`src/rtl/alu_4_bit.sv`:
```
// 4-bit registered ALU: eight operations selected by op, result and
// carry/borrow, zero and signed-overflow flags registered one cycle later.
module alu_4_bit (
    input  logic       clk,
    input  logic       rst_n,
    input  logic       in_valid,
    input  logic [3:0] a,
    input  logic [3:0] b,
    input  logic [2:0] op,
    output logic [3:0] result,
    output logic       carry_flag,
    output logic       zero_flag,
    output logic       overflow_flag,
    output logic       out_valid
);

    typedef enum logic [2:0] {
        OP_ADD   = 3'b000,
        OP_SUB   = 3'b001,
        OP_AND   = 3'b010,
        OP_OR    = 3'b011,
        OP_XOR   = 3'b100,
        OP_PASSA = 3'b101,
        OP_PASSB = 3'b110,
        OP_CLEAR = 3'b111
    } op_e;

    op_e        op_sel;
    logic [4:0] sum;
    logic [4:0] diff;
    logic [3:0] nxt_result;
    logic       nxt_carry;
    logic       nxt_overflow;

    assign op_sel = op_e'(op);
    assign sum    = {1'b0, a} + {1'b0, b};
    // Bit 4 of the widened difference is set exactly when a < b (borrow).
    assign diff   = {1'b0, a} - {1'b0, b};

    always_comb begin
        nxt_result   = '0;
        nxt_carry    = 1'b0;
        nxt_overflow = 1'b0;
        case (op_sel)
            OP_ADD: begin
                nxt_result   = sum[3:0];
                nxt_carry    = sum[4];
                nxt_overflow = (a[3] == b[3]) && (sum[3] != a[3]);
            end
            OP_SUB: begin
                nxt_result   = diff[3:0];
                nxt_carry    = diff[4];
                nxt_overflow = (a[3] != b[3]) && (diff[3] != a[3]);
            end
            OP_AND:   nxt_result = a & b;
            OP_OR:    nxt_result = a | b;
            OP_XOR:   nxt_result = a ^ b;
            OP_PASSA: nxt_result = a;
            OP_PASSB: nxt_result = b;
            OP_CLEAR: nxt_result = '0;
            default:  nxt_result = '0;
        endcase
    end

    always_ff @(posedge clk or negedge rst_n) begin
        if (!rst_n) begin
            result        <= '0;
            carry_flag    <= 1'b0;
            zero_flag     <= 1'b1;
            overflow_flag <= 1'b0;
            out_valid     <= 1'b0;
        end else begin
            out_valid <= in_valid;
            if (in_valid) begin
                result        <= nxt_result;
                carry_flag    <= nxt_carry;
                zero_flag     <= (nxt_result == '0);
                overflow_flag <= nxt_overflow;
            end
        end
    end

endmodule

```
`config.mk`:
```
export PLATFORM = ihp-sg13g2
export DESIGN_NAME = alu_4_bit
export DESIGN_NICKNAME = d
export VERILOG_FILES = /design/src/rtl/alu_4_bit.sv
export SDC_FILE = /design/constraint.sdc
export NUM_CORES = 1
export LEC_CHECK = 0
export ABC_AREA = 0
export BUFFER_PORTS_ARGS = -buffer_cell sg13g2_buf_2
export CAP_MARGIN = 20
export CELL_PAD_IN_SITES_DETAIL_PLACEMENT = 1
export CELL_PAD_IN_SITES_GLOBAL_PLACEMENT = 2
export CORE_UTILIZATION = 35
export CTS_CLUSTER_DIAMETER = 30
export DETAILED_ROUTE_END_ITERATION = 10
export PLACE_DENSITY = 0.92
export SETUP_SLACK_MARGIN = 0.02
export SLEW_MARGIN = 20
export SYNTH_ARGS = -nofsm -noshare
export SYNTH_HDL_FRONTEND = slang
export SYNTH_SLANG_ARGS = --single-unit
```
`constraint.sdc`:
```
create_clock -name clk -period 2.07 [get_ports clk]
set_clock_uncertainty 0.1 [all_clocks]
set_input_delay 0 -clock clk [delete_from_list [all_inputs] [get_ports clk]]
set_output_delay 0 -clock clk [all_outputs]
set_load 0.02 [all_outputs]
```
# Yosys cells after proc, flatten, opt, wreduce, memory -nomap -nowiden
# Cells that the tools add are included.
# totals
ff_bits	8
in_bits	14
out_inout_bits	8
wordCells	28
# op_classes
addsub	2
eq_ne	11
mux	3
n_bitwise	3
reduce_logical	4
# op_table
cell	count
4-bit one-hot mux with 8 select lines	1
3-bit == test (second input constant)	4
3-bit by 2-bit == test with 1-bit output (second input constant)	2
4-bit by 4-bit adder with 5-bit output	1
4-bit by 4-bit subtractor with 5-bit output	1
4-bit AND	1
4-bit zero test	1
4-bit OR	1
1-bit one-hot mux with 2 select lines	2
4-bit bitwise XOR	1
3-bit by 1-bit == test with 1-bit output (second input constant)	1
3-bit zero test	1
1-bit inequality test	3
1-bit logical AND	2
1-bit == test	1

# Depth between registers and ports, before layout
# Gate-level depths: netlist of the first run.
# depth
word_depth	4
ltp_mapped	9
ltp_nobuf	7

# Worst setup path after synthesis of the first run
# Ideal clock, no wire load.
# synth_timing
kind	input port to flip-flop
start	input a[0]
end	register zero_flag
setup_ns	0.128
arrival_time_ns	0.913
required_ns	1.842
slack_ns	0.928
path_stages	8
n_path_buf	1
path_cell_list	buf_16 -> nand2b_2 -> nor2_2 -> a221oi_1 -> or2_1 -> and4_1 -> and3_1 -> a22oi_1
# synth_between
elab_chain_cells	3
word_cells_on_any_way	7
classes_between	add/sub (2); mux (1); bitwise (3); reduce/logical (1)
# synth_lines
item	line	source
from (decl)	7	input logic [3:0] a,
4-bit by 4-bit subtractor with 5-bit output (tied with other cells)	38	assign diff = {1'b0, a} - {1'b0, b};
4-bit one-hot mux with 8 select lines *	44	case (op_sel)
4-bit zero test *	77	zero_flag <= (nxt_result == '0);
to (signal assigned)	77	
to (decl)	12	output logic zero_flag,
# Mark *: on every way between the ends. The rest lies on a longest branch, timed or not.
# A chain may end at the register's enable or synchronous reset.

# Worst setup path in the final report of the first run
# layout_timing
start	input a[1]
end	register zero_flag
# The elaborated chain is that of the path after synthesis.

==> summary.txt, run 1 <==
Critical path
  – Crit-path max FO: 8
  – Critical-path top delay cell: a221oi_1
  – Crit path DAT: 1170 ps
  – Worst EP required: 1990 ps
  – Cell Chain, Critical Path: buf_2 > nor2b_1 > a21oi_1 > a221oi_1 > or2_1 > and4_1 > and3_1 > a22oi_1
  – CP Capture Type: flop
  – Worst path max stage delay: 320 ps
  – Critical path class: in -> reg
  – CP Launch Type: input pin

Routing
  – Final ANT Viol Nets: 0
  – Residual DRC: 0
  – DRT Wirelength: 3778 µm
  – Via count: 983
  – Per-cell routed wire length: 23.61 µm
  – First DRT Iteration DRCs: 90
  – First drt pass iteration count: 4
  – Vias/cell: 6.144

CTS
  – CTS max path bufs: 2
  – Root Buffer: buf_2
  – Num CTS Buffers: 3
  – Post-CTS Resized: 0
  – Setup Fix Bufs, Post-CTS: 0
  – Clock Sinks: 8
  – Post-CTS Hold Fix Bufs: 2
  – H-tree Lvls: 1
  – CTS tree: built
  – Worst-Skew Late Latency: 150 ps
  – Reg clk slew, reported paths: 40 ps

Min path
  – Worst hold path class: in -> reg

Synth
  – Synth cell types: 28
  – Yosys top cell by area: dfrbpq_1
  – Syn Area/Cell: 12.21 µm²
  – Top_reg_cell synth: dfrbpq_1
  – Mapped cell area: 1624 µm²
  – Main area contributors after synthesis: dfrbpq_1, nor2_1, a21oi_1
  – YS warnings: 1
  – Most numerous cell in the Yosys netlist: nor2_1
  – Cells after synthesis: 133
  – #FFs+latches synth: 8
  – Syn Nets: 147
  – Synth top cells by count: nor2_1, a21oi_1, o21ai_1
  – Synth top area share: 0.2414
  – Post-synthesis sequential area ratio: 0.2414

Layout
  – Layout cell share with drive strength beyond 1: 0.1688
  – Antenna Cells: 0
  – Area growth syn-to-layout: 12.51%
  – Nets: 176
  – Final core occ: 0.4201

Power and ir drop
  – Pwr dens: 226.0 nW/µm²
  – Leakage: 145.8 nW
  – Peak supply drop: 489.0 µV

STA
  – Final setup TNS: 0 ps
  – Final worst-path cycle share: 0.6020
  – Worst setup margin: 823.8 ps
  – Slew HR: 0.8602
  – Pins Over Slew Limit: 0
  – Max Clk Rate: 802.4 MHz
  – Actual slew at the worst max-slew pin: 350.5 ps
  – Max-fanout violation count: 0
  – RSZ-0062 raised after global routing: no
  – Hold Violations, Final: 0
  – Final setup viols: 0
  – Minimum clock period: 1246 ps

Placement
  – GPL Wtd Cong: 0.4542
  – Pre-CTS setup slack: 674.6 ps
  – PortBufs: 21
  – Post-DP HPWL: 3155 µm

Die
  – Tap Count: 0
  – Chip width: 103.1 µm
  – Core Area: 4349 µm²
  – Initial cell density of the core: 0.3734
  – IO Count: 22
  – Die Ht: 103.1 µm
  – # rows: 17
  – Die area: 10630 µm²

Run status
  – Status: complete, no violations

Global routing
  – Initial antenna violation count: 0
  – Largest net degree at the start of global routing: 9
  – GRT Resource Usage Total: 0.05031
  – Total congestion overflow: 0
  – First-pass GRT wire length: 6141 µm
  – Number of global-route vias before repair: 957

Flow run
  – Max-cap violations: 0
[per-stage QoR]
| stage | total power, W | hold slack (ps) | instances | cell area [µm²] |
|---|---|---|---|---|
| finish | 0.0004130 | 93.41 | 160 | 1827 |
| global route | 0.0004353 | 110.0 | 160 | 1827 |
| CTS | 0.0004152 | 93.69 | 160 | 1827 |
| detailed placement | 0.0003553 | 35.07 | 155 | 1767 |
| global placement | 0.0003485 | 34.99 | 155 | 1767 |
| floorplan | 0.0003125 | -67.77 | 133 | 1624 |
[layout by cell type, fill, tap and decap left out, drive strengths merged, types with 2 or more instances in the layout]
cell type	instances
and3	2
dlygate4sd3	2
dfrbpq	8
nor2	18
xnor2	3
buf	32
nor2b	8
mux2	2
nand2b	5
inv	11
a22oi	6
nor3	4
and4	3
o21ai	12
xor2	2
a21o	7
nand3	3
a221oi	5
nand2	10
nor4	2
a21oi	13
[cells by family (layout without fill, tap and decap cells)]
kind of cell              Yosys count  after routing  share of synthesized area
xor gates and xnor gates            5              5                    0.04470
DFF                                 8              8                     0.2414
and+or+nand+nor                    57             57                     0.3107
muxes                               2              2                    0.02235
AOI/OAI and AO/OA                  43             43                     0.2792
buffers and inverters              18             45                     0.1017
[worst max-delay path, delay by kind of cell]
| family | cells | cell delay [ps] |
|---|---|---|
| simple gates | 4 | 580 |
| compound gates | 3 | 470 |
| buf+inv | 1 | 100 |
[metal layers]
metal,global-route usage,wire (µm),up-vias
Metal4,0,64,0
Metal2,0.1520,2306,434
Metal5,0,0,-
Metal3,0.06180,1406,16
Metal1,-,-,533
[path summary, 6_finish.rpt]
kind / cells past startpoint / slack [ps] / to / from
max reg2reg: 2 / 1520 / zero_flag$_DFFE_PN1P_ / zero_flag$_DFFE_PN1P_
min in group asynchronous: 2 / 370 / result[0]$_DFFE_PN0P_ / rst_n
max: 8 / 820 / zero_flag$_DFFE_PN1P_ / a[1]
max in group asynchronous: 2 / 1470 / overflow_flag$_DFFE_PN0P_ / rst_n
min reg2reg: 2 / 190 / overflow_flag$_DFFE_PN0P_ / overflow_flag$_DFFE_PN0P_
min: 5 / 90 / carry_flag$_DFFE_PN0P_ / b[3]
[area by class of cell]
| cell class | instances | area, µm² |
|---|---|---|
| Fill cell | 350 | 2522 |
| Multi-Input combinational cell | 107 | 1067 |
| Sequential cell | 8 | 391.9 |
| Timing Repair Buffer | 31 | 281.2 |
| Inverter | 11 | 59.88 |
| Clock buffer | 3 | 27.22 |
[state kept, by name (all words and copies together), names as in the netlist]
register       cells
result             4
carry_flag         1
out_valid          1
overflow_flag      1
zero_flag          1
[power by group]
| group | switching, W | internal, W |
|---|---|---|
| clock | 0.0000293 | 0.0000285 |
| sequential | 0.00000440 | 0.000223 |
| combinational | 0.0000758 | 0.0000519 |
No activity file was read; power rests on OpenSTA's default activity.
==> run 2, diff against run 1 <==
--- a/config.mk
+++ b/config.mk
@@ -5,15 +5,15 @@
 export SDC_FILE = /design/constraint.sdc
 export NUM_CORES = 1
 export LEC_CHECK = 0
-export ABC_AREA = 0
+export ABC_AREA = 1
 export BUFFER_PORTS_ARGS = -buffer_cell sg13g2_buf_2
 export CAP_MARGIN = 20
 export CELL_PAD_IN_SITES_DETAIL_PLACEMENT = 1
 export CELL_PAD_IN_SITES_GLOBAL_PLACEMENT = 2
-export CORE_UTILIZATION = 35
+export CORE_UTILIZATION = 27
 export CTS_CLUSTER_DIAMETER = 30
 export DETAILED_ROUTE_END_ITERATION = 10
-export PLACE_DENSITY = 0.92
+export PLACE_DENSITY = 0.82
 export SETUP_SLACK_MARGIN = 0.02
 export SLEW_MARGIN = 20
 export SYNTH_ARGS = -nofsm -noshare
==> constraint.sdc (replaced) <==
create_clock -name clk -period 1.1 [get_ports clk]
set_clock_uncertainty 0.1 [all_clocks]
set_input_delay 0 -clock clk [delete_from_list [all_inputs] [get_ports clk]]
set_output_delay 0 -clock clk [all_outputs]
set_load 0.02 [all_outputs]
==> summary.txt, run 2 <==
CTS
  – Setup Fix Bufs, Post-CTS: 0
  – H-tree Lvls: 1
  – Worst-Skew Late Latency: 160 ps
  – Num CTS Buffers: 3
  – Root Buffer: buf_4
  – Clock Sinks: 8
  – Reg clk slew, reported paths: 30 ps
  – CTS tree: built
  – CTS max path bufs: 2

Critical path
  – Cell Chain, Critical Path: dlygate4sd3_1 > buf_2 > nand4_1 > a21oi_1 > nand2_1 > nor2_1 > nor2b_1
  – R2R Path Start: zero_flag$_DFFE_PN1P_
  – Critical-path top delay cell: dlygate4sd3_1
  – CP Capture Type: flop
  – Crit path DAT: 910 ps
  – CP bufs+invs: 2
  – Crit-path max FO: 8
  – CP Launch Point: in_valid
  – Critical path class: in -> reg
  – CP Launch Type: input pin
  – Worst path max stage delay: 340 ps
  – Worst EP required: 1050 ps
  – Critical path's top delay family: buffers and inverters

STA
  – Minimum clock period: 958.9 ps
  – Worst hold margin: 57.91 ps
  – Final setup viols: 0
  – Slew HR: 0.8996
  – RSZ-0062 raised after global routing: no
  – Pins Over Slew Limit: 0
  – Max-fanout violation count: 0
  – Final setup TNS: 0 ps
  – Hold Violations, Final: 0
  – Max Clk Rate: 1043 MHz
  – Final worst-path cycle share: 0.8717
  – Actual slew at the worst max-slew pin: 251.7 ps

Synth
  – Synth top cells by count: nand2_1, a21oi_1, inv_1
  – Synth cell types: 21
  – Syn Area/Cell: 10.81 µm²
  – Synth top area share: 0.2707
  – #FFs+latches synth: 8
  – YS warnings: 1
  – Mapped cell area: 1448 µm²
  – Cells after synthesis: 134
  – Most numerous cell in the Yosys netlist: nand2_1
  – Top_reg_cell synth: dfrbpq_1
  – Syn Nets: 148
  – Yosys top cell by area: dfrbpq_1
  – Main area contributors after synthesis: dfrbpq_1, nand2_1, a21oi_1
  – Post-synthesis sequential area ratio: 0.2707

Layout
  – Most flop-heavy register: result
  – Area growth syn-to-layout: 18.42%
  – Antenna Cells: 0
  – Layout cell share with drive strength beyond 1: 0.2438
  – Most frequent cells in the layout: nand2_1, buf_2, a21oi_1
  – Commonest non-fill, non-tap cell in the layout: nand2_1
  – Finished Layout Cells: 160
  – Final core occ: 0.3272
  – Largest register FFs: 4
  – Nets: 176

Die
  – IO Count: 22
  – Die Ht: 108.2 µm
  – # rows: 19
  – Die area: 11710 µm²
  – Chip width: 108.2 µm
  – Core Area: 5240 µm²
  – Initial cell density of the core: 0.2763
  – Tap Count: 0

Routing
  – Via count: 895
  – First DRT Iteration DRCs: 26
  – Vias/cell: 5.594
  – Residual DRC: 0
  – DRT Wirelength: 3117 µm
  – First drt pass iteration count: 3
  – Final ANT Viol Nets: 0
  – Per-cell routed wire length: 19.48 µm

Power and ir drop
  – Pwr dens: 471.2 nW/µm²
  – Leakage: 205.6 nW
  – Peak supply drop: 2431 µV

Flow run
  – Max-cap violations: 0

Placement
  – GPL Wtd Cong: 0.5120
  – Placed Instances: 155
  – Post-DP HPWL: 2688 µm
  – PortBufs: 21

Global routing
  – Largest net degree at the start of global routing: 9
  – Initial antenna violation count: 0
  – Total congestion overflow: 0
  – First-pass GRT wire length: 5212 µm
  – GRT Resource Usage Total: 0.03751
  – Number of global-route vias before repair: 962

Min path
  – Worst hold path class: in -> reg
  – Hold Crit Start: a[3]

Run status
  – Status: complete, no violations
-- run 2: cell count changes in the layout (fill, tap and decap cells not counted), sizes merged, moves of 6 or more --
| cell | change |
|---|---|
| nand2 | +34 |
| inv | +9 |
| o21ai | -9 |
| buf | -8 |
| a21o | -7 |
| nand3 | +6 |
-- run 2: worst paths after layout --
kind                                                   to  slack (ps)  depth (start not counted)
worst min-delay path            overflow_flag$_DFFE_PN0P_          60                          5
worst min register to register      result[2]$_DFFE_PN0P_         200                          2
min in group asynchronous           result[1]$_DFFE_PN0P_         360                          2
worst max register to register      zero_flag$_DFFE_PN1P_         550                          3
worst max-delay path                zero_flag$_DFFE_PN1P_         140                          7
max in group asynchronous       overflow_flag$_DFFE_PN0P_         520                          2
-- run 2: final cells by class --
type                       count  area, µm²
fill                         441       3525
multi-input combinational    106      929.0
sequential                     8      391.9
timing repair buffer          23      223.2
inverter                      20      127.0
clock buffer                   3      43.55
-- run 2: layer usage --
metal   up-vias  wire length (µm)  track usage
Metal5        -                 0            0
Metal4        0                 0            0
Metal3        0              1540      0.06531
Metal2      408              1576      0.08740
Metal1      487                 -            -
-- run 2: through the flow --
step | total power [W] | setup WS [ps] | cell area, µm²
6_report | 0.0008079 | 141.1 | 1715
5_1_grt | 0.0008540 | 59.17 | 1715
4_1_cts | 0.0008149 | 144.2 | 1715
3_5_place_dp | 0.0006521 | 35.81 | 1638
3_3_place_gp | 0.0006496 | 9.314 | 1638
2_1_floorplan | 0.0005649 | 304.3 | 1448
-- run 2: worst register-to-register path: cells and delay by family, from the launching register on --
| kind | cells | stage delay (ps) |
|---|---|---|
| DFF | 1 | 170 |
| and+or+nand+nor | 2 | 120 |
| buffers and inverters | 1 | 40 |
-- run 2: kinds of logic (layout without fill, tap and decap cells) --
logic type      after synthesis  after routing  synth area share
simple gates                 81             81            0.4699
compound gates               22             22            0.1391
mux                           1              1           0.01253
buf+inv                      20             46           0.08772
xor+xnor                      2              2           0.02005
flops                         8              8            0.2707
-- run 2: where the power goes --
part | switching [W] | total (W) | internal (W)
logic | 0.000132 | 0.000216 | 0.0000843
clock network | 0.0000580 | 0.000158 | 0.0000994
registers | 0.00000852 | 0.000434 | 0.000426
total | 0.000198 | 0.000808 | 0.000609
-- run 2: timing repair --
item,in CTS,in global routing
setup endpoints to repair,0,0
endpoints found under the hold margin,11,0
hold buffers,2,0
resized for setup,0,0
==> run 3, diff against run 2 <==
--- a/config.mk
+++ b/config.mk
@@ -13,9 +13,8 @@
 export CORE_UTILIZATION = 27
 export CTS_CLUSTER_DIAMETER = 30
 export DETAILED_ROUTE_END_ITERATION = 10
-export PLACE_DENSITY = 0.82
+export PLACE_DENSITY = 0.76
 export SETUP_SLACK_MARGIN = 0.02
-export SLEW_MARGIN = 20
 export SYNTH_ARGS = -nofsm -noshare
 export SYNTH_HDL_FRONTEND = slang
 export SYNTH_SLANG_ARGS = --single-unit
==> summary.txt, run 3 (synthesized netlist as in run 2, its figures left out) <==
STA
  – Final setup TNS: 0 ps
  – Max-fanout violation count: 0
  – Hold Violations, Final: 0
  – Final setup viols: 0
  – RSZ-0062 raised after global routing: no
  – Minimum clock period: 928.8 ps
  – Slew HR: 0.8937
  – Pins Over Slew Limit: 0
  – Max Clk Rate: 1077 MHz
  – Actual slew at the worst max-slew pin: 266.5 ps
  – Worst setup margin: 171.2 ps
  – Final worst-path cycle share: 0.8444

Global routing
  – GRT Resource Usage Total: 0.03916
  – Layer with the highest usage: Metal2
  – Metal3 usage: 0.05962
  – Largest net degree at the start of global routing: 9
  – Total congestion overflow: 0
  – Metal2 Usage GRT: 0.1028
  – Number of global-route vias before repair: 945
  – First-pass GRT wire length: 5392 µm
  – Metal4 Resource Use GR: 0
  – Initial antenna violation count: 0

Die
  – Die area: 11710 µm²
  – IO Count: 22
  – Chip width: 108.2 µm
  – # rows: 19
  – Initial cell density of the core: 0.2763
  – Core Area: 5240 µm²
  – Tap Count: 0
  – Die Ht: 108.2 µm

Critical path
  – CP Launch Type: input pin
  – Critical path class: in -> reg
  – Worst EP required: 1050 ps
  – R2R Path Start: zero_flag$_DFFE_PN1P_
  – Critical path's top delay family: buffers and inverters
  – R2R setup slack: 560 ps
  – Crit-path max FO: 8
  – RR Endpoint: zero_flag$_DFFE_PN1P_
  – Reg2reg path depth: 3
  – CP bufs+invs: 2
  – Crit path DAT: 880 ps
  – Cell Chain, Critical Path: dlygate4sd3_1 > buf_2 > nand4_1 > a21oi_1 > nand2_1 > nor2_1 > nor2b_1
  – Worst path max stage delay: 350 ps
  – CP Capture Type: flop
  – Critical-path top delay cell: dlygate4sd3_1

Layout
  – Nets: 176
  – Layout cell share with drive strength beyond 1: 0.2438
  – Area growth syn-to-layout: 18.42%
  – Fill count: 433
  – Largest register FFs: 4
  – Area of the multi-input gates: 929.0 µm²
  – FF/Latch Area: 391.9 µm²
  – Design area: 1715 µm²
  – Most flop-heavy register: result
  – Most frequent cells in the layout: nand2_1, buf_2, a21oi_1
  – Commonest non-fill, non-tap cell in the layout: nand2_1
  – Antenna Cells: 0

Power and ir drop
  – Leakage: 209.1 nW
  – Pwr dens: 471.5 nW/µm²
  – Peak supply drop: 955.4 µV

Placement
  – PortBufs: 21
  – Pre-CTS setup slack: 29.75 ps
  – GPL Wtd Cong: 0.5005
  – Post-DP HPWL: 2827 µm
  – DP Area: 1638 µm²

Routing
  – Final ANT Viol Nets: 0
  – First drt pass iteration count: 4
  – Via count: 891
  – DRT Wirelength: 3276 µm
  – Per-cell routed wire length: 20.48 µm
  – Vias/cell: 5.569
  – First DRT Iteration DRCs: 33
  – Residual DRC: 0

CTS
  – CTS tree: built
  – Root Buffer: buf_4
  – CTS max path bufs: 2
  – Worst-Skew Late Latency: 160 ps
  – Reg clk slew, reported paths: 30 ps
  – Post-CTS Resized: 0
  – Num CTS Buffers: 3
  – Clock Sinks: 8
  – Setup Fix Bufs, Post-CTS: 0
  – H-tree Lvls: 1

Min path
  – Hold Crit Depth: 5
  – Worst hold path class: in -> reg
  – Worst Hold End: carry_flag$_DFFE_PN0P_
  – Hold Crit Start: b[3]

Run status
  – Status: complete, no violations

Flow run
  – Max-cap violations: 0
-- run 3: power by group --
part / switching, W / internal, W
registers: 0.00000857 / 0.000426
clock network: 0.0000565 / 0.0000994
logic: 0.000134 / 0.0000843
total: 0.000199 / 0.000609
-- run 3: how the worst max path moves through the flow --
stage               startpoint               endpoint  cells past startpoint
floorplan                 a[3]  zero_flag$_DFFE_PN1P_                      9
global placement         op[2]  zero_flag$_DFFE_PN1P_                     10
detailed placement       op[2]  zero_flag$_DFFE_PN1P_                     10
CTS                   in_valid  zero_flag$_DFFE_PN1P_                      7
global route          in_valid  zero_flag$_DFFE_PN1P_                      7
finish                in_valid  zero_flag$_DFFE_PN1P_                      7
-- run 3: per-stage QoR --
stage | hold slack, ps | instances | util | total power, W
CTS | 51.33 | 160 | 0.3272 | 0.0008182
finish | 53.14 | 160 | 0.3272 | 0.0008084
global route | 76.33 | 160 | 0.3272 | 0.0008576
detailed placement | 63.41 | 155 | 0.3127 | 0.0006542
global placement | 58.41 | 155 | 0.3127 | 0.0006503
floorplan | -67.77 | 134 | - | 0.0005649
-- run 3: metal layers --
metal | wire length [µm] | vias up
Metal5 | 0 | -
Metal4 | 17 | 0
Metal3 | 1522 | 8
Metal2 | 1736 | 398
Metal1 | - | 485
-- run 3: layout make-up --
type | instances | area share
sequential | 8 | 0.2286
timing repair buffer | 23 | 0.1302
clock buffer | 3 | 0.02540
multi-input combinational | 106 | 0.5418
inverter | 20 | 0.07407
-- run 3: repair_timing --
item	CTS	global route
endpoints found under the hold margin	11	0
hold buffers	2	0
endpoints found under the setup margin	0	0
-- run 3: tightest hold or removal path, delay by kind of cell --
| kind | cells | cell delay [ps] |
|---|---|---|
| AND/OR/NAND/NOR | 2 | 120 |
| buffers and inverters | 2 | 100 |
| AO/OA/AOI/OAI | 1 | 50 |
